This design was run with a modified .lib file in place of the original IHP SG13G2 PDK's. Gate delays, capacitances and power were changed (see the excerpt below), so these are not the results of the original IHP SG13G2. The PDK's .lef, .gds and wire RC files are unchanged.

<file path="config.mk">
export PLATFORM = ihp-sg13g2
export DESIGN_NAME = mem_access_unit
export DESIGN_NICKNAME = d
export VERILOG_FILES = /design/src/rtl/mem_access_unit_pkg.sv /design/src/rtl/mem_access_unit.sv
export SDC_FILE = /design/constraint.sdc
export NUM_CORES = 1
export LEC_CHECK = 0
export ABC_CLOCK_PERIOD_IN_PS = 1210
export BUFFER_PORTS_ARGS = -buffer_cell sg13g2_buf_2
export CORE_MARGIN = 24
export CORE_UTILIZATION = 40
export CTS_BUF_LIST = sg13g2_buf_16
export CTS_CLUSTER_SIZE = 8
export DETAILED_ROUTE_END_ITERATION = 8
export LIB_FILES = /design/modified/sg13g2_stdcell_typ_1p20V_25C.lib
export PLACE_DENSITY = 0.71
export SYNTH_ARGS = -nofsm -noshare
export SYNTH_HDL_FRONTEND = slang
export SYNTH_SLANG_ARGS = --single-unit
</file>
<file path="constraint.sdc">
create_clock -name clk -period 1.21 [get_ports clk]
set_input_delay 0.242 -clock clk [delete_from_list [all_inputs] [get_ports clk]]
set_output_delay 0.242 -clock clk [all_outputs]
set_load 0.02 [all_outputs]
</file>
<file path="src/rtl/mem_access_unit_pkg.sv">
// Shared types for the memory access sequencer:
// word width, sequencer states and request kinds.
package mem_access_unit_pkg;

  localparam int WORD_SIZE = 16;

  typedef enum logic [1:0] {
    IDLE   = 2'd0,
    ACCESS = 2'd1,
    DONE   = 2'd2
  } state_t;

  typedef enum logic [1:0] {
    FETCH = 2'd0,
    READ  = 2'd1,
    WRITE = 2'd2
  } kind_t;

endpackage

</file>
<file path="src/rtl/mem_access_unit.sv">
// Multi-cycle sequencer for fetch/load/store on a single-ported memory.
// Optional access timeout enabled by defining MEM_TIMEOUT_EN.
import mem_access_unit_pkg::*;

module mem_access_unit #(
  parameter int WORD_SIZE = mem_access_unit_pkg::WORD_SIZE,
  parameter int TIMEOUT   = 15
) (
  input  logic                 clk,
  input  logic                 reset_n,
  input  logic                 fetch_req,
  input  logic                 rd_req,
  input  logic                 wr_req,
  input  logic [WORD_SIZE-1:0] pc,
  input  logic [WORD_SIZE-1:0] data_addr,
  input  logic [WORD_SIZE-1:0] wr_data,
  output logic                 busy,
  output logic                 done,
  output logic [WORD_SIZE-1:0] instruction,
  output logic [WORD_SIZE-1:0] mdr,
  output logic                 err,
  output logic                 readM,
  output logic                 writeM,
  output logic [WORD_SIZE-1:0] address,
  output logic [WORD_SIZE-1:0] mem_wdata,
  input  logic [WORD_SIZE-1:0] mem_rdata,
  input  logic                 input_ready,
  input  logic                 ack_output
);

  state_t state;
  kind_t  kind;
  logic   hit;

  // completion strobe for the transaction in flight
  assign hit = (kind == WRITE) ? ack_output : input_ready;

`ifdef MEM_TIMEOUT_EN
  localparam int CW = $clog2(TIMEOUT + 1);
  logic [CW-1:0] tcount;
`else
  logic unused_timeout;
  assign unused_timeout = (TIMEOUT != 0);
  assign err = 1'b0;
`endif

  // sequencer: accept in IDLE, wait in ACCESS, one-cycle DONE
  always_ff @(posedge clk) begin
    if (!reset_n) begin
      state       <= IDLE;
      kind        <= FETCH;
      busy        <= 1'b0;
      done        <= 1'b0;
      readM       <= 1'b0;
      writeM      <= 1'b0;
      address     <= '0;
      mem_wdata   <= '0;
      instruction <= '0;
      mdr         <= '0;
`ifdef MEM_TIMEOUT_EN
      err         <= 1'b0;
      tcount      <= '0;
`endif
    end else begin
      unique case (state)
        IDLE: begin
          done <= 1'b0;
`ifdef MEM_TIMEOUT_EN
          tcount <= '0;
`endif
          if (fetch_req) begin
            kind    <= FETCH;
            address <= pc;
            readM   <= 1'b1;
            busy    <= 1'b1;
            state   <= ACCESS;
          end else if (rd_req) begin
            kind    <= READ;
            address <= data_addr;
            readM   <= 1'b1;
            busy    <= 1'b1;
            state   <= ACCESS;
          end else if (wr_req) begin
            kind      <= WRITE;
            address   <= data_addr;
            mem_wdata <= wr_data;
            writeM    <= 1'b1;
            busy      <= 1'b1;
            state     <= ACCESS;
          end
        end
        ACCESS: begin
          if (hit) begin
            if (kind == FETCH) instruction <= mem_rdata;
            if (kind == READ)  mdr         <= mem_rdata;
            readM  <= 1'b0;
            writeM <= 1'b0;
            busy   <= 1'b0;
            done   <= 1'b1;
            state  <= DONE;
          end
`ifdef MEM_TIMEOUT_EN
          else if (tcount == CW'(TIMEOUT - 1)) begin
            err    <= 1'b1;
            readM  <= 1'b0;
            writeM <= 1'b0;
            busy   <= 1'b0;
            done   <= 1'b1;
            state  <= DONE;
          end else begin
            tcount <= tcount + 1'b1;
          end
`endif
        end
        DONE: begin
          done  <= 1'b0;
          state <= IDLE;
        end
        default: state <= IDLE;
      endcase
    end
  end

endmodule

</file>
<file path="ihp-sg13g2_excerpts/config.mk">
# Some lines of ihp-sg13g2/config.mk
# The design's config.mk overrides what is set with ?=.
export DONT_USE_CELLS += \
sg13g2_lgcp_1 \
sg13g2_sighold \
sg13g2_slgcp_1 \
sg13g2_dfrbp_2
export CORE_MARGIN ?= 17.5
export PLACE_DENSITY ?= 0.65
export MIN_ROUTING_LAYER    ?= Metal2
export MAX_ROUTING_LAYER    ?= Metal5
</file>
<file path="ihp-sg13g2_excerpts/tech.lef">
# Some lines of ihp-sg13g2/lef/sg13g2_tech.lef
LAYER Metal1
  TYPE ROUTING ;
  DIRECTION HORIZONTAL ;
  PITCH 0.42 ;
  WIDTH 0.16 ;
END Metal1
LAYER Metal2
  TYPE ROUTING ;
  DIRECTION VERTICAL ;
  PITCH 0.48 ;
  WIDTH 0.20 ;
END Metal2
LAYER Metal3
  TYPE ROUTING ;
  DIRECTION HORIZONTAL ;
  PITCH 0.42 ;
  WIDTH 0.20 ;
END Metal3
LAYER Metal4
  TYPE ROUTING ;
  DIRECTION VERTICAL ;
  PITCH 0.48 ;
  WIDTH 0.20 ;
END Metal4
LAYER Metal5
  TYPE ROUTING ;
  DIRECTION HORIZONTAL ;
  PITCH 0.42 ;
  WIDTH 0.20 ;
END Metal5
# Some lines of ihp-sg13g2/lef/sg13g2_stdcell.lef
SITE CoreSite
  CLASS CORE ;
  SIZE 0.48 BY 3.78 ;
END CoreSite
</file>
<file path="ihp-sg13g2_excerpts/setRC.tcl">
# Some lines of ihp-sg13g2/setRC.tcl
# kohm/um and pF/um, for estimates until the routed wires are extracted.
set_layer_rc -layer Metal2 -resistance 2.53519E-03 -capacitance 1.69121E-04
set_layer_rc -layer Metal3 -resistance 1.54329E-03 -capacitance 1.82832E-04
set_layer_rc -layer Metal4 -resistance 6.31424E-04 -capacitance 1.66454E-04
set_layer_rc -layer Metal5 -resistance 6.84051E-04 -capacitance 8.57431E-05
set_wire_rc -signal -resistance 2.07259E-03 -capacitance 1.73072E-04
set_wire_rc -clock -resistance 2.48603E-03 -capacitance 1.44812E-04
</file>
<file path="ihp-sg13g2_excerpts/modified/cells.lib">
/* modified .lib: these are not the original PDK's values */
/* An excerpt, not the whole library; the values are the modified ones that the flow read. Cells:
   for some kinds of gate, the type with the most total area after synthesis (run 1). It also covers
   part of the worst setup path after synthesis (run 1). Some of that path's arcs have their delay
   table, with only the index points near the path's slews and loads. Of an arc's conditions, only
   those that set its delay on the path are kept. Further tables are examples, with their first few
   index points only. Everything else is left out. */
/* /design/modified/sg13g2_stdcell_typ_1p20V_25C.lib (modified) */
library (sg13g2_stdcell_typ_1p20V_25C) {
  delay_model : table_lookup;
  capacitive_load_unit (1,pf);
  leakage_power_unit : "1pW";
  time_unit : "1ns";
  voltage_unit : "1V";
  nom_voltage : 1.2;
  power_lut_template (POWER_7x7ds1) {
    variable_1 : input_transition_time;
    variable_2 : total_output_net_capacitance;
  }
  lu_table_template (TIMING_DELAY_7x7ds1) {
    variable_1 : input_net_transition;
    variable_2 : total_output_net_capacitance;
  }
  power_lut_template (passive_POWER_7x1ds1) {
    variable_1 : input_transition_time;
  }
  cell (sg13g2_a21oi_1) {
    area : 9.072;
    cell_leakage_power : 175.15;
    pin (Y) {
      direction : "output";
      function : "!((A1*A2)+B1)";
      timing () {
        related_pin : "A1";
        timing_sense : negative_unate;
        timing_type : combinational;
        cell_rise (TIMING_DELAY_7x7ds1) {
          index_1 ("0.0186, 0.0966, 0.174");
          index_2 ("0.001, 0.0234");
          values ( \
            "0.0375282, 0.142962", \
            "0.0581182, 0.16893", \
            "0.0693893, 0.190762" \
          );
        }
      }
    }
    pin (A1) {
      direction : "input";
      capacitance : 0.00325503;
    }
    pin (A2) {
      direction : "input";
      capacitance : 0.00329345;
    }
    pin (B1) {
      direction : "input";
      capacitance : 0.00310855;
    }
  }
  cell (sg13g2_and2_1) {
    area : 9.072;
    cell_leakage_power : 183.021;
    pin (X) {
      direction : "output";
      function : "(A*B)";
      timing () {
        related_pin : "A";
        timing_sense : positive_unate;
        timing_type : combinational;
        cell_rise (TIMING_DELAY_7x7ds1) {
          index_1 ("0.0186, 0.0966");
          index_2 ("0.001, 0.0234, 0.039");
          values ( \
            "0.0755791, 0.153993, 0.203815", \
            "0.112275, 0.191799, 0.241534" \
          );
        }
      }
    }
    pin (A) {
      direction : "input";
      capacitance : 0.00287309;
    }
    pin (B) {
      direction : "input";
      capacitance : 0.00286582;
    }
  }
  cell (sg13g2_buf_2) {
    area : 9.072;
    pin (X) {
      direction : "output";
      function : "A";
      timing () {
        related_pin : "A";
        timing_sense : positive_unate;
        timing_type : combinational;
        cell_fall (TIMING_DELAY_7x7ds1) {
          index_1 ("0.0186, 0.0966");
          index_2 ("0.001, 0.0468");
          values ( \
            "0.0598267, 0.120117", \
            "0.0953821, 0.156946" \
          );
        }
      }
    }
    pin (A) {
      direction : "input";
      capacitance : 0.00214779;
    }
  }
  cell (sg13g2_buf_4) {
    area : 14.5152;
    pin (X) {
      direction : "output";
      function : "A";
      timing () {
        related_pin : "A";
        timing_sense : positive_unate;
        timing_type : combinational;
        cell_fall (TIMING_DELAY_7x7ds1) {
          index_1 ("0.0186, 0.0966");
          index_2 ("0.001, 0.0936");
          values ( \
            "0.0611957, 0.124113", \
            "0.0978482, 0.161754" \
          );
        }
      }
    }
    pin (A) {
      direction : "input";
      capacitance : 0.00303576;
    }
  }
  cell (sg13g2_buf_8) {
    area : 23.5872;
    cell_leakage_power : 1475.43;
    pin (X) {
      direction : "output";
      function : "A";
      timing () {
        related_pin : "A";
        timing_sense : positive_unate;
        timing_type : combinational;
        cell_fall (TIMING_DELAY_7x7ds1) {
          index_1 ("0.0186, 0.0966");
          index_2 ("0.001, 0.1872");
          values ( \
            "0.06178, 0.126012", \
            "0.098194, 0.163612" \
          );
        }
      }
    }
    pin (A) {
      direction : "input";
      capacitance : 0.00702394;
    }
  }
  cell (sg13g2_dfrbpq_1) {
    area : 48.9888;
    cell_leakage_power : 1128.24;
    pin (Q) {
      direction : "output";
      function : "IQ";
      timing () {
        related_pin : "CLK";
        timing_sense : non_unate;
        timing_type : rising_edge;
        cell_rise (TIMING_DELAY_7x7ds1) {
          index_1 ("0.0186, 0.0966");
          index_2 ("0.001, 0.0234");
          values ( \
            "0.148496, 0.210478", \
            "0.184189, 0.246717" \
          );
        }
      }
    }
    pin (CLK) {
      direction : "input";
      capacitance : 0.0025758;
      internal_power () {
        rise_power (passive_POWER_7x1ds1) {
          index_1 ("0.0186, 0.0966, 0.174");
          values ( \
            "0.013919, 0.0134322, 0.0134655" \
          );
        }
      }
    }
    pin (D) {
      direction : "input";
      capacitance : 0.00132025;
    }
    pin (RESET_B) {
      direction : "input";
      capacitance : 0.00473059;
    }
    ff (IQ,IQN) {
      clear : "RESET_B'";
      clocked_on : "CLK";
      next_state : "D";
    }
  }
  cell (sg13g2_inv_1) {
    area : 5.4432;
    cell_leakage_power : 73.7137;
    pin (Y) {
      direction : "output";
      function : "!(A)";
      timing () {
        related_pin : "A";
        timing_sense : negative_unate;
        timing_type : combinational;
        cell_rise (TIMING_DELAY_7x7ds1) {
          index_1 ("0.0186, 0.0966, 0.174");
          index_2 ("0.001, 0.0234, 0.039");
          values ( \
            "0.0170687, 0.0704644, 0.106354", \
            "0.0330617, 0.105725, 0.143044", \
            "0.0410512, 0.133655, 0.175327" \
          );
        }
      }
    }
    pin (A) {
      direction : "input";
      capacitance : 0.00298215;
    }
  }
  cell (sg13g2_mux2_1) {
    area : 18.144;
    cell_leakage_power : 379.362;
    pin (X) {
      direction : "output";
      function : "(!S*A0)+(S*A1)";
      timing () {
        related_pin : "A0";
        timing_sense : positive_unate;
        timing_type : combinational;
        cell_rise (TIMING_DELAY_7x7ds1) {
          index_1 ("0.0186, 0.0966");
          index_2 ("0.001, 0.0234");
          values ( \
            "0.093315, 0.176728", \
            "0.135262, 0.219067" \
          );
        }
      }
    }
    pin (A0) {
      direction : "input";
      capacitance : 0.00230786;
    }
    pin (A1) {
      direction : "input";
      capacitance : 0.00239423;
    }
    pin (S) {
      direction : "input";
      capacitance : 0.00419176;
    }
  }
  cell (sg13g2_nand3_1) {
    area : 9.072;
    cell_leakage_power : 116.828;
    pin (Y) {
      direction : "output";
      function : "!(A*B*C)";
      timing () {
        related_pin : "C";
        timing_sense : negative_unate;
        timing_type : combinational;
        cell_rise (TIMING_DELAY_7x7ds1) {
          index_1 ("0.0186, 0.0966, 0.174");
          index_2 ("0.001, 0.0234");
          values ( \
            "0.0395471, 0.120827", \
            "0.0778095, 0.175886", \
            "0.0998924, 0.220749" \
          );
        }
        cell_fall (TIMING_DELAY_7x7ds1) {
          index_1 ("0.0186, 0.0966, 0.174");
          index_2 ("0.001, 0.0234");
          values ( \
            "0.0720104, 0.242566", \
            "0.104445, 0.281941", \
            "0.12586, 0.315231" \
          );
        }
      }
      internal_power () {
        related_pin : "C";
        rise_power (POWER_7x7ds1) {
          index_1 ("0.0186, 0.0966");
          index_2 ("0.001, 0.0234");
          values ( \
            "0.00239822, 0.00241038", \
            "0.00218173, 0.00230158" \
          );
        }
      }
    }
    pin (A) {
      direction : "input";
      capacitance : 0.00302376;
    }
    pin (B) {
      direction : "input";
      capacitance : 0.00315996;
    }
    pin (C) {
      direction : "input";
      capacitance : 0.00312813;
    }
  }
  cell (sg13g2_nor2_1) {
    area : 7.2576;
    pin (Y) {
      direction : "output";
      function : "!(A+B)";
      timing () {
        related_pin : "A";
        timing_sense : negative_unate;
        timing_type : combinational;
        cell_rise (TIMING_DELAY_7x7ds1) {
          index_1 ("0.0186, 0.0966");
          index_2 ("0.001, 0.0234");
          values ( \
            "0.0440453, 0.181563", \
            "0.0688911, 0.214242" \
          );
        }
      }
    }
    pin (A) {
      direction : "input";
      capacitance : 0.00237173;
    }
    pin (B) {
      direction : "input";
      capacitance : 0.00227687;
    }
  }
  cell (sg13g2_nor2b_1) {
    area : 9.072;
    cell_leakage_power : 169.335;
    pin (Y) {
      direction : "output";
      function : "!(A+!B_N)";
    }
    pin (A) {
      direction : "input";
      capacitance : 0.00228031;
    }
    pin (B_N) {
      direction : "input";
      capacitance : 0.00176743;
    }
  }
  cell (sg13g2_o21ai_1) {
    area : 9.072;
    cell_leakage_power : 298.87;
    pin (Y) {
      direction : "output";
      function : "!((A1+A2)*B1)";
      timing () {
        related_pin : "B1";
        timing_sense : negative_unate;
        timing_type : combinational;
        when : "(!A1 * A2)";
        cell_fall (TIMING_DELAY_7x7ds1) {
          index_1 ("0.0186, 0.0966");
          index_2 ("0.001, 0.0234");
          values ( \
            "0.024426, 0.100337", \
            "0.041055, 0.131924" \
          );
        }
      }
      internal_power () {
        related_pin : "B1";
        rise_power (POWER_7x7ds1) {
          index_1 ("0.0186, 0.0966, 0.174");
          index_2 ("0.001, 0.0234, 0.039");
          values ( \
            "0.00138091, 0.00179967, 0.00179346", \
            "0.00125586, 0.00160722, 0.00163899", \
            "0.00137676, 0.00148926, 0.00160045" \
          );
        }
      }
    }
    pin (A1) {
      direction : "input";
      capacitance : 0.00360756;
    }
    pin (A2) {
      direction : "input";
      capacitance : 0.00357444;
    }
    pin (B1) {
      direction : "input";
      capacitance : 0.0034343;
    }
  }
  cell (sg13g2_or2_1) {
    area : 9.072;
    cell_leakage_power : 158.555;
    pin (X) {
      direction : "output";
      function : "(A+B)";
      timing () {
        related_pin : "A";
        timing_sense : positive_unate;
        timing_type : combinational;
        cell_rise (TIMING_DELAY_7x7ds1) {
          index_1 ("0.0186, 0.0966");
          index_2 ("0.001, 0.0234");
          values ( \
            "0.049039, 0.106437", \
            "0.0813714, 0.139224" \
          );
        }
      }
    }
    pin (A) {
      direction : "input";
      capacitance : 0.00222187;
    }
    pin (B) {
      direction : "input";
      capacitance : 0.00206741;
    }
  }
  cell (sg13g2_tiehi) {
    area : 7.2576;
    cell_leakage_power : 86.5185;
    pin (L_HI) {
      direction : "output";
      function : "1";
    }
  }
}
</file>
Results with the modified .lib:
Use of the excerpt's cells after synthesis (run 1):

Cells by type
* dfrbpq_1: number 72, area of all instances 3527.2 um^2
* o21ai_1: number 52, area of all instances 471.7 um^2
* nand3_1: number 50, area of all instances 453.6 um^2
* buf_8: number 13, area of all instances 306.6 um^2
* a21oi_1: number 18, area of all instances 163.3 um^2
* and2_1: number 18, area of all instances 163.3 um^2
* nor2b_1: number 18, area of all instances 163.3 um^2
* nor2_1: number 19, area of all instances 137.9 um^2
* buf_4: number 9, area of all instances 130.6 um^2
* inv_1: number 6, area of all instances 32.7 um^2
* buf_2: number 3, area of all instances 27.2 um^2
* mux2_1: number 1, area of all instances 18.1 um^2
* or2_1: number 2, area of all instances 18.1 um^2
* tiehi: number 1, area of all instances 7.3 um^2
* types not in the excerpt (13): number 73, area of all instances 631.4 um^2
* total: number 355, area of all instances 6252.4 um^2

Cell delays on the worst setup path before layout (run 1):

Ideal clock, no wire load.

* path type: input port to flip-flop
* input arrival: 0.2420 ns

Arc by arc
* buf_2: timing arc A to X, edge in and out fall to fall, slew at the input 0.0000 ns, load 0.0215 pF, arc delay 0.0782 ns
* nor2_1: timing arc A to Y, edge in and out fall to rise, slew at the input 0.0441 ns, load 0.0033 pF, arc delay 0.0663 ns
* nand3_1: timing arc C to Y, edge in and out rise to fall, slew at the input 0.0504 ns, load 0.0029 pF, arc delay 0.1000 ns
* buf_4: timing arc A to X, edge in and out fall to fall, slew at the input 0.0750 ns, load 0.0256 pF, arc delay 0.1046 ns
* buf_8: timing arc A to X, edge in and out fall to fall, slew at the input 0.0352 ns, load 0.0330 pF, arc delay 0.0806 ns
* nand3_1: timing arc C to Y, edge in and out fall to rise, slew at the input 0.0278 ns, load 0.0035 pF, arc delay 0.0535 ns
* o21ai_1: timing arc B1 to Y, edge in and out rise to fall, slew at the input 0.0495 ns, load 0.0013 pF, arc delay 0.0322 ns

* arrival: 0.7574 ns
* data required time: 1.0961 ns
* path slack: 0.3387 ns

Results with the modified .lib:
==> results of run 1 <==
-- worst min path at each step --
stage	slack, ns	cells past startpoint	endpoint	start
3_5_place_dp	0.27	2	mdr[10]	mdr[10]
4_1_cts	0.21	3	mem_wdata[12]	wr_data[12]
3_3_place_gp	0.27	2	instruction[4]	instruction[4]
5_1_grt	0.21	3	mem_wdata[11]	wr_data[11]
6_report	0.22	3	mem_wdata[12]	wr_data[12]
2_1_floorplan	0.27	2	kind[0]	kind[0]
-- through the flow --
stage / instance area (µm²) / hold slack [ns] / power (mW)
global placement: 7860 / 0.269 / 5.03
finish: 8680 / 0.221 / 7.56
detailed placement: 7860 / 0.271 / 5.05
CTS: 8670 / 0.207 / 7.61
floorplan: 6770 / 0.272 / 4.85
global route: 8680 / 0.210 / 7.79
-- power by group --
part           internal, mW  switching (mW)  total [mW]
logic                 0.252           0.387       0.639
clock network          1.80           0.733        2.54
registers              4.33          0.0534        4.38
-- placed cells by master, fill, tap and decap left out --
cell,n
mux2_1,1
a21oi_1,18
a221oi_1,1
nor4_1,1
nor3_1,16
o21ai_1,52
nor2b_1,18
nand2b_1,2
inv_1,14
buf_1,44
buf_16,17
nor2_1,19
nor3_2,2
nor4_2,1
tielo,1
dfrbpq_1,72
a22oi_1,1
and2_1,18
nand3_1,50
nor2b_2,2
nand2_1,35
nand4_1,2
buf_2,143
or2_1,2
nor2_2,1
tiehi,72
-- cell type report --
cell class,instances,share of cell area (%)
Timing Repair Buffer,187,18.6
Clock inverter,8,0.502
Tie cell,73,6.11
Inverter,6,0.376
Multi-Input combinational cell,242,24.8
Clock buffer,17,8.89
Sequential cell,72,40.7
-- sequential cells by signal (all words and copies together), names as in the netlist --
| register | flops |
|---|---|
| writeM | 1 |
| instruction | 16 |
| readM | 1 |
| done | 1 |
| mdr | 16 |
| kind | 2 |
| address | 16 |
| mem_wdata | 16 |
| state | 2 |
| busy | 1 |
-- cells by family after synthesis --
| group | count (synthesis) | share of synthesized area, % |
|---|---|---|
| other | 2 | 0.232 |
| muxes | 1 | 0.290 |
| buffers and inverters | 39 | 8.88 |
| AOI/OAI and AO/OA | 72 | 10.6 |
| DFF | 72 | 56.4 |
| and+or+nand+nor | 169 | 23.6 |
-- worst max-delay path, cell delays in order (launching register included) --
cell      delay (ns)
dfrbpq_1        0.20
nor2b_2         0.17
nand4_1         0.17
buf_1           0.14
buf_1           0.16
nand3_1         0.11
o21ai_1         0.04
-- metal layers --
metal / global-route usage, % / up-vias / wire (µm)
Metal1: - / 1682 / -
Metal5: 0 / - / 0
Metal2: 16.5 / 1358 / 8130
Metal3: 10.7 / 39 / 6440
Metal4: 0 / 0 / 150
-- what timing repair did --
item | 4_1_cts | 5_1_grt
endpoints found under the setup margin | 0 | 10
resized for setup | 0 | 2
setup buffers | 0 | 0
==> metrics.md, run 1 <==
| Metric | Value |
|---|---|
| Overall die width | `173 µm` |
| Ant diodes | `0` |
| Pre-CTS setup slack | `0.0737 ns` |
| CP Capture Type | `flip-flop` |
| HP Class | `input port to flip-flop` |
| Final setup violation count | `0` |
| Final Critical Period | `1.10 ns` |
| Sequential fraction of the synthesis area | `56.4%` |
| Via count | `3,079` |
| Slew Viols, Final | `0` |
| Status | `finished, violations left` |
| Critical path class | `flip-flop to flip-flop` |
| Row count | `32` |
| Failing checks | `fanout limit` |
| PnR worst setup slack | `0.114 ns` |
| Largest area contributor in the netlist | `dfrbpq_1` |
| Slew margin rel. | `93.5%` |
| CTS Buffer Depth | `2` |
| Number of DRC markers in iteration 0 | `116` |
| Worst reg-to-reg setup slack | `0.11 ns` |
| Placed cells | `580` |
| Hold-fix buffer count after cts | `0` |
| Leak pwr | `746 nW` |
| Layout cell share with drive strength beyond 1 | `27.4%` |
| DRT Wirelength | `14,700 µm` |
| Worst Tran Pin Value | `0.162 ns` |
| Mapped Cells | `355` |
| Clk pin slew, worst setup/hold paths | `0.02 ns` |
| TritonCTS clock tree | `done` |
| Pins over their fanout limit | `1` |
| Area growth, synth to finish | `38.8%` |
| Post-synth top cells | `dfrbpq_1, o21ai_1, nand3_1` |
| PwrDens | `871 mW/mm²` |
| Fin util | `57.5%` |
| Critical Path End | `mdr[9]` |
| Largest net degree at the start of global routing | `17` |
| Count leader, synth | `dfrbpq_1` |
| CTS Buf Count | `17` |
| Max Cap Viol | `0` |
| CTS sink count | `72` |
| DRC Markers | `0` |
| Core area | `0.0151 mm²` |
| Critical path peak fanout | `8` |
| Share of the synthesized area in the top cell type | `56.4%` |
| Pre-antenna DRT Iters | `6` |
| Die height | `173 µm` |
| Wire per inst | `24.3 µm` |
| Critical Path Source Type | `flip-flop` |
| Synthesized area per cell | `17.6 µm²` |
| Antenna Nets Post-Route | `0` |
| H-tree depth | `4` |
| Worst r2r src | `state[0]` |
| Yosys reg bits | `72` |
| Initial antenna violation count | `0` |
| Worst Path Required | `1.29 ns` |
| Tap Cells | `0` |
| I/O pin total | `140` |
| Dpl hpwl | `12,100 µm` |
| Top cells by area, synth | `dfrbpq_1, o21ai_1, nand3_1, buf_8, nand2_1` |
| Die ar. | `0.0299 mm²` |
| Final period utilization | `90.6%` |
| Critical Path AT | `1.17 ns` |
| Crit path launch | `state[0]` |
| First-pass GRT wire length | `22,600 µm` |
| Yosys warning count | `1` |
| RSZ-0062 raised after global routing | `no` |
| Register Area | `0.00353 mm²` |
| Yosys cell types | `27` |
| GPL Wtd Cong | `0.556` |
| Non-filler cells, final | `605` |
| Fillers | `829` |
| Multi-input logic area | `0.00216 mm²` |
| Vias/cell | `5.09` |
| Clock Root Buffer | `buf_16` |
| Clock Latency Late Sink | `0.19 ns` |
| Prevailing post-synth register cell | `dfrbpq_1` |
| Setup TNS | `0 ns` |
| Clock Skews | `0.00454 ns` |
| All-Layer GR Usage | `6.64%` |
| Vias in the first global route | `3,216` |
| Final Hold Viols | `0` |
| PortBufs | `138` |
| Capture point of the worst reg-to-reg path | `mdr[9]` |
| Synth Cell Area | `0.00625 mm²` |
| Number of nets in the layout | `670` |
| Max VDD drop | `10,600 µV` |
| R2R depth | `6` |
| Fmax | `0.912 GHz` |
| Initial Util | `41.4%` |
| Gr ovfl total | `0` |
No activity file was read; power rests on OpenSTA's default activity.
==> run 2, diff against run 1 <==
Settings changed: CELL_PAD_IN_SITES_DETAIL_PLACEMENT set to 0, CELL_PAD_IN_SITES_GLOBAL_PLACEMENT set to 2, CORE_UTILIZATION 40 to 32, PLACE_DENSITY 0.71 to 0.86.
Results with the modified .lib:
==> metrics.md, run 2 (synthesis results as in run 1) <==
| Metric | Value |
|---|---|
| Ant diodes | `0` |
| Critical Path Source Type | `flip-flop` |
| All-Layer GR Usage | `5.64%` |
| R2R depth | `6` |
| Pre-antenna DRT Iters | `5` |
| HP Class | `input port to flip-flop` |
| Final Critical Period | `1.06 ns` |
| Initial antenna violation count | `0` |
| Fillers | `1,180` |
| CTS Buffer Depth | `2` |
| PortBufs | `138` |
| Number of nets in the layout | `675` |
| Clock Root Buffer | `buf_16` |
| PwrDens | `871 mW/mm²` |
| Pre-CTS setup slack | `0.115 ns` |
| Gr ovfl total | `0` |
| Largest net degree at the start of global routing | `17` |
| Failing checks | `fanout limit` |
| Total Power | `7.58 mW` |
| Via count | `2,980` |
| Pins over their fanout limit | `1` |
| Worst r2r src | `state[1]` |
| Critical path buffers and inverters | `2` |
| Wl on Metal2 | `7630 µm` |
| Slew Viols, Final | `0` |
| Max Cap Viol | `0` |
| Wire length on Metal4 | `30 µm` |
| Die height | `188 µm` |
| Crit path launch | `state[1]` |
| Slew margin rel. | `93.6%` |
| Clock Skews | `0.00298 ns` |
| Worst Path Required | `1.27 ns` |
| Number of DRC markers in iteration 0 | `98` |
| Worst reg-to-reg setup slack | `0.15 ns` |
| H-tree depth | `4` |
| Levels on crit path | `6` |
| Crit-path slowest cell | `dfrbpq_1` |
| CP delay by family, top | `simple AND/OR/NAND/NOR gates` |
| Max VDD drop | `10,400 µV` |
| Leak pwr | `1090 nW` |
| DRC Markers | `0` |
| CTS sink count | `72` |
| Dpl hpwl | `12,400 µm` |
| Vias in the first global route | `3,196` |
| Die ar. | `0.0353 mm²` |
| CTS Buf Count | `17` |
| CP Capture Type | `flip-flop` |
| Cell repeated most along the worst path | `buf_1` |
| Row count | `36` |
| Fmax | `0.940 GHz` |
| Initial Util | `32.9%` |
| Layout cell share with drive strength beyond 1 | `27.0%` |
| Crit-path max cell delay | `0.20 ns` |
| DRT Wirelength | `14,700 µm` |
| Tap Cells | `0` |
| Routed length on Metal3 | `7060 µm` |
| Area growth, synth to finish | `39.3%` |
| Final setup violation count | `0` |
| Non-filler cells, final | `610` |
| Most common cell after layout, fill and taps aside | `buf_2` |
| RSZ-0062 raised after global routing | `no` |
| Setup TNS | `0 ns` |
| Worst Tran Pin Value | `0.160 ns` |
| Capture point of the worst reg-to-reg path | `address[1]` |
| Status | `finished, violations left` |
| Crit-path cells | `nor2_2, nor2b_2, buf_1, buf_1, nor2_1, nor3_1` |
| Final Hold Viols | `0` |
| Overall die width | `188 µm` |
| Vias/cell | `4.89` |
| Core area | `0.0190 mm²` |
| Critical Path AT | `1.12 ns` |
| PnR worst setup slack | `0.147 ns` |
| TritonCTS clock tree | `done` |
| Critical Path End | `address[1]` |
| First-pass GRT wire length | `22,200 µm` |
| Critical path peak fanout | `8` |
| GPL Wtd Cong | `0.568` |
| Antenna Nets Post-Route | `0` |
| Placed cells | `585` |
| I/O pin total | `140` |
| Most frequent cells in the layout | `buf_2, dfrbpq_1, tiehi, o21ai_1` |
| Min Hold Slack | `0.221 ns` |
| Final period utilization | `87.9%` |
| Clock Latency Late Sink | `0.19 ns` |
| Wire per inst | `24.1 µm` |
| Critical path class | `flip-flop to flip-flop` |
| Clk pin slew, worst setup/hold paths | `0.02 ns` |
run 2: changes by cell type in the layout (fill, tap and decap cells not counted):
cell,previous run,this run
buf_1,44,50
buf_2,143,142
run 2: worst min path at each step:
| stage | end | slack [ns] | cells after the start | startpoint |
|---|---|---|---|---|
| after CTS | mem_wdata[4] | 0.20 | 3 | wr_data[4] |
| final | mem_wdata[3] | 0.22 | 3 | wr_data[3] |
| after global placement | mdr[1] | 0.27 | 2 | mdr[1] |
| after floorplan | kind[0] | 0.27 | 2 | kind[0] |
| after detailed placement | mem_wdata[12] | 0.27 | 2 | mem_wdata[12] |
| after global routing | mem_wdata[6] | 0.21 | 3 | wr_data[6] |
run 2: timing repair:
action / 4_1_cts / 5_1_grt
setup buffers: 0 / 0
endpoints found under the hold margin: 0 / 0
hold buffers: 0 / 0
setup endpoints to repair: 0 / 4
gates resized for setup: 0 / 1
run 2: metal layers:
metal	GRT usage [%]	part of all wire, %
Metal3	9.96	48
Metal2	12.9	52
Metal5	0	0
Metal4	0	0.20
run 2: through the flow:
stage                     area [µm²]  util [%]
final                           8710      45.8
after global routing            8710      45.8
after CTS                       8710      45.8
after detailed placement        7890      41.5
after global placement          7890      41.5
after floorplan                 6770         -
run 2: power by group:
group	switching (mW)	internal (mW)
registers	0.0504	4.33
logic	0.385	0.259
clock network	0.758	1.80
run 2: layout make-up:
type	instances	area (µm²)	share of cell area, %
repair buffers	192	1650	19.0
multi-input cells	242	2160	24.7
flip-flops and latches	72	3530	40.5
clock inverters	8	43.5	0.500
inverters	6	32.7	0.375
clock buffers	17	771	8.85
tie cells	73	530	6.08
run 2: tightest hold or removal path, stage by stage:
cell and delay (ns):
buf_2 0.06, nand2_1 0.04, o21ai_1 0.04
==> run 3, diff against run 2 <==
Settings changed: GPL_TIMING_DRIVEN set to 0.
Results with the modified .lib:
==> metrics.md, run 3 (synthesis results as in run 1) <==
| Metric | Value |
|---|---|
| Final setup violation count | `0` |
| Final period utilization | `92.8%` |
| All-Layer GR Usage | `6.29%` |
| DRC Markers | `0` |
| PnR worst setup slack | `0.0865 ns` |
| Capture point of the worst reg-to-reg path | `mdr[14]` |
| Most common cell after layout, fill and taps aside | `buf_2` |
| PwrDens | `845 mW/mm²` |
| Layout cell share with drive strength beyond 1 | `31.5%` |
| Psw | `1.21 mW` |
| Dpl hpwl | `13,500 µm` |
| Crit-path max cell delay | `0.15 ns` |
| Worst Path Required | `1.28 ns` |
| TritonCTS clock tree | `done` |
| HP Class | `input port to flip-flop` |
| Die ar. | `0.0353 mm²` |
| Hold depth | `3` |
| Cell repeated most along the worst path | `buf_2` |
| Critical path peak fanout | `8` |
| Vias/cell | `5.06` |
| Clock Skews | `0.00683 ns` |
| Gr ovfl total | `0` |
| Die height | `188 µm` |
| Crit path launch | `fetch_req` |
| Wire length on Metal4 | `218 µm` |
| CTS sink count | `72` |
| Leak pwr | `1090 nW` |
| Max Cap Viol | `0` |
| Max VDD drop | `10,600 µV` |
| Critical Path AT | `1.19 ns` |
| Setup TNS | `0 ns` |
| Number of DRC markers in iteration 0 | `99` |
| Initial antenna violation count | `0` |
| DRT Wirelength | `16,300 µm` |
| R2R depth | `6` |
| Pins over their fanout limit | `1` |
| Fmax | `0.890 GHz` |
| Final Hold Viols | `0` |
| Vias in the first global route | `3,361` |
| Area growth, synth to finish | `45.3%` |
| P_int | `6.46 mW` |
| Crit-path cells | `buf_2, buf_2, buf_1, nor2_1, nand3_1, buf_4, buf_8, buf_2, nand3_1, o21ai_1` |
| Failing checks | `fanout limit` |
| Ant diodes | `0` |
| Slew Viols, Final | `0` |
| Hold path start | `wr_data[3]` |
| Worst hold endpoint | `mem_wdata[3]` |
| Final Critical Period | `1.12 ns` |
| Combinational share of power | `9.7%` |
| Routed length on Metal3 | `7450 µm` |
| Sequential share of power | `57.0%` |
| H-tree depth | `4` |
| Wl on Metal2 | `8590 µm` |
| CTS Buf Count | `17` |
| Status | `finished, violations left` |
| Pre-CTS setup slack | `-0.187 ns` |
| Overall die width | `188 µm` |
| Clock Root Buffer | `buf_16` |
| RSZ-0062 raised after global routing | `no` |
| Uppermost layer routed | `Metal4` |
| Via count | `3,136` |
| Worst reg-to-reg setup slack | `0.13 ns` |
| Clock power share | `33.2%` |
| Slew margin rel. | `92.3%` |
| CTS Buffer Depth | `2` |
| GPL Wtd Cong | `0.567` |
| Pre-antenna DRT Iters | `5` |
| Crit-path slowest cell | `buf_1` |
| Wire per inst | `26.2 µm` |
| Number of nets in the layout | `685` |
| Tap Cells | `0` |
| First-pass GRT wire length | `24,600 µm` |
| Critical Path Source Type | `input port` |
| CP Capture Type | `flip-flop` |
| Critical path class | `input port to flip-flop` |
| Largest net degree at the start of global routing | `17` |
| Row count | `36` |
| Placed cells | `590` |
| Total Power | `7.68 mW` |
| Clock Latency Late Sink | `0.19 ns` |
| Antenna Nets Post-Route | `0` |
| Worst r2r src | `state[0]` |
| Non-filler cells, final | `620` |
| Net Sw Frac | `15.8%` |
| Most frequent cells in the layout | `buf_2, dfrbpq_1, tiehi, o21ai_1, nand3_1` |
| Worst Tran Pin Value | `0.192 ns` |
| I/O pin total | `140` |
| Core area | `0.0190 mm²` |
| Initial Util | `32.9%` |
| Clk pin slew, worst setup/hold paths | `0.02 ns` |
| Fillers | `1,150` |
| PortBufs | `137` |
==> run 3: worst max-delay path by stage <==
| stage | end | slack [ns] | depth (start not counted) |
|---|---|---|---|
| 6_report | mem_wdata[14] | 0.09 | 10 |
| 5_1_grt | instruction[5] | 0.0002 | 7 |
| 4_1_cts | instruction[10] | 0.005 | 7 |
| 3_5_place_dp | mem_wdata[13] | -0.19 | 10 |
| 3_3_place_gp | mem_wdata[5] | 0.16 | 8 |
| 2_1_floorplan | mem_wdata[11] | 0.34 | 7 |
==> run 3: power by group through the flow <==
stage | Clock, mW | Combinational, mW | Sequential [mW]
after floorplan | 0 | 0.364 | 4.48
after global placement | 0 | 0.719 | 4.40
after detailed placement | 0 | 0.742 | 4.41
after CTS | 2.60 | 0.744 | 4.38
after global routing | 2.69 | 0.836 | 4.39
final | 2.55 | 0.748 | 4.38
==> run 3: timing repair <==
action,CTS,global route
endpoints found under the setup margin,8,50
gates resized for setup,1,11
pin swaps,1,5
hold buffers,0,0
setup buffers,0,5
==> run 3: metrics by stage <==
step,hold WS [ns],utilization (%),cell area [µm²]
3_5_place_dp,0.270,43.2,8210
3_3_place_gp,0.266,42.1,8010
4_1_cts,0.199,47.5,9020
5_1_grt,0.201,47.8,9090
6_report,0.219,47.8,9090
2_1_floorplan,0.272,-,6770
==> run 3: layout make-up <==
cell class	count	area, µm²	area share (%)
Inverter	6	32.7	0.359
Buffer	33	523	5.75
Clock buffer	17	771	8.49
Clock inverter	8	43.5	0.479
Tie cell	73	530	5.83
Multi-Input combinational cell	242	2160	23.7
Sequential cell	72	3530	38.8
Timing Repair Buffer	169	1500	16.6
==> run 3: per-layer routing <==
layer   up-vias  global-route usage, %
Metal1     1714                      -
Metal2     1383                   15.3
Metal3       39                   10.3
Metal4        0                 0.0747
Metal5        -                      0
==> run 3: critical path: cells and delay by family <==
family / cells / cell delay, ns
AOI/OAI and AO/OA: 1 / 0.05
and+or+nand+nor: 3 / 0.30
buffers and inverters: 6 / 0.62
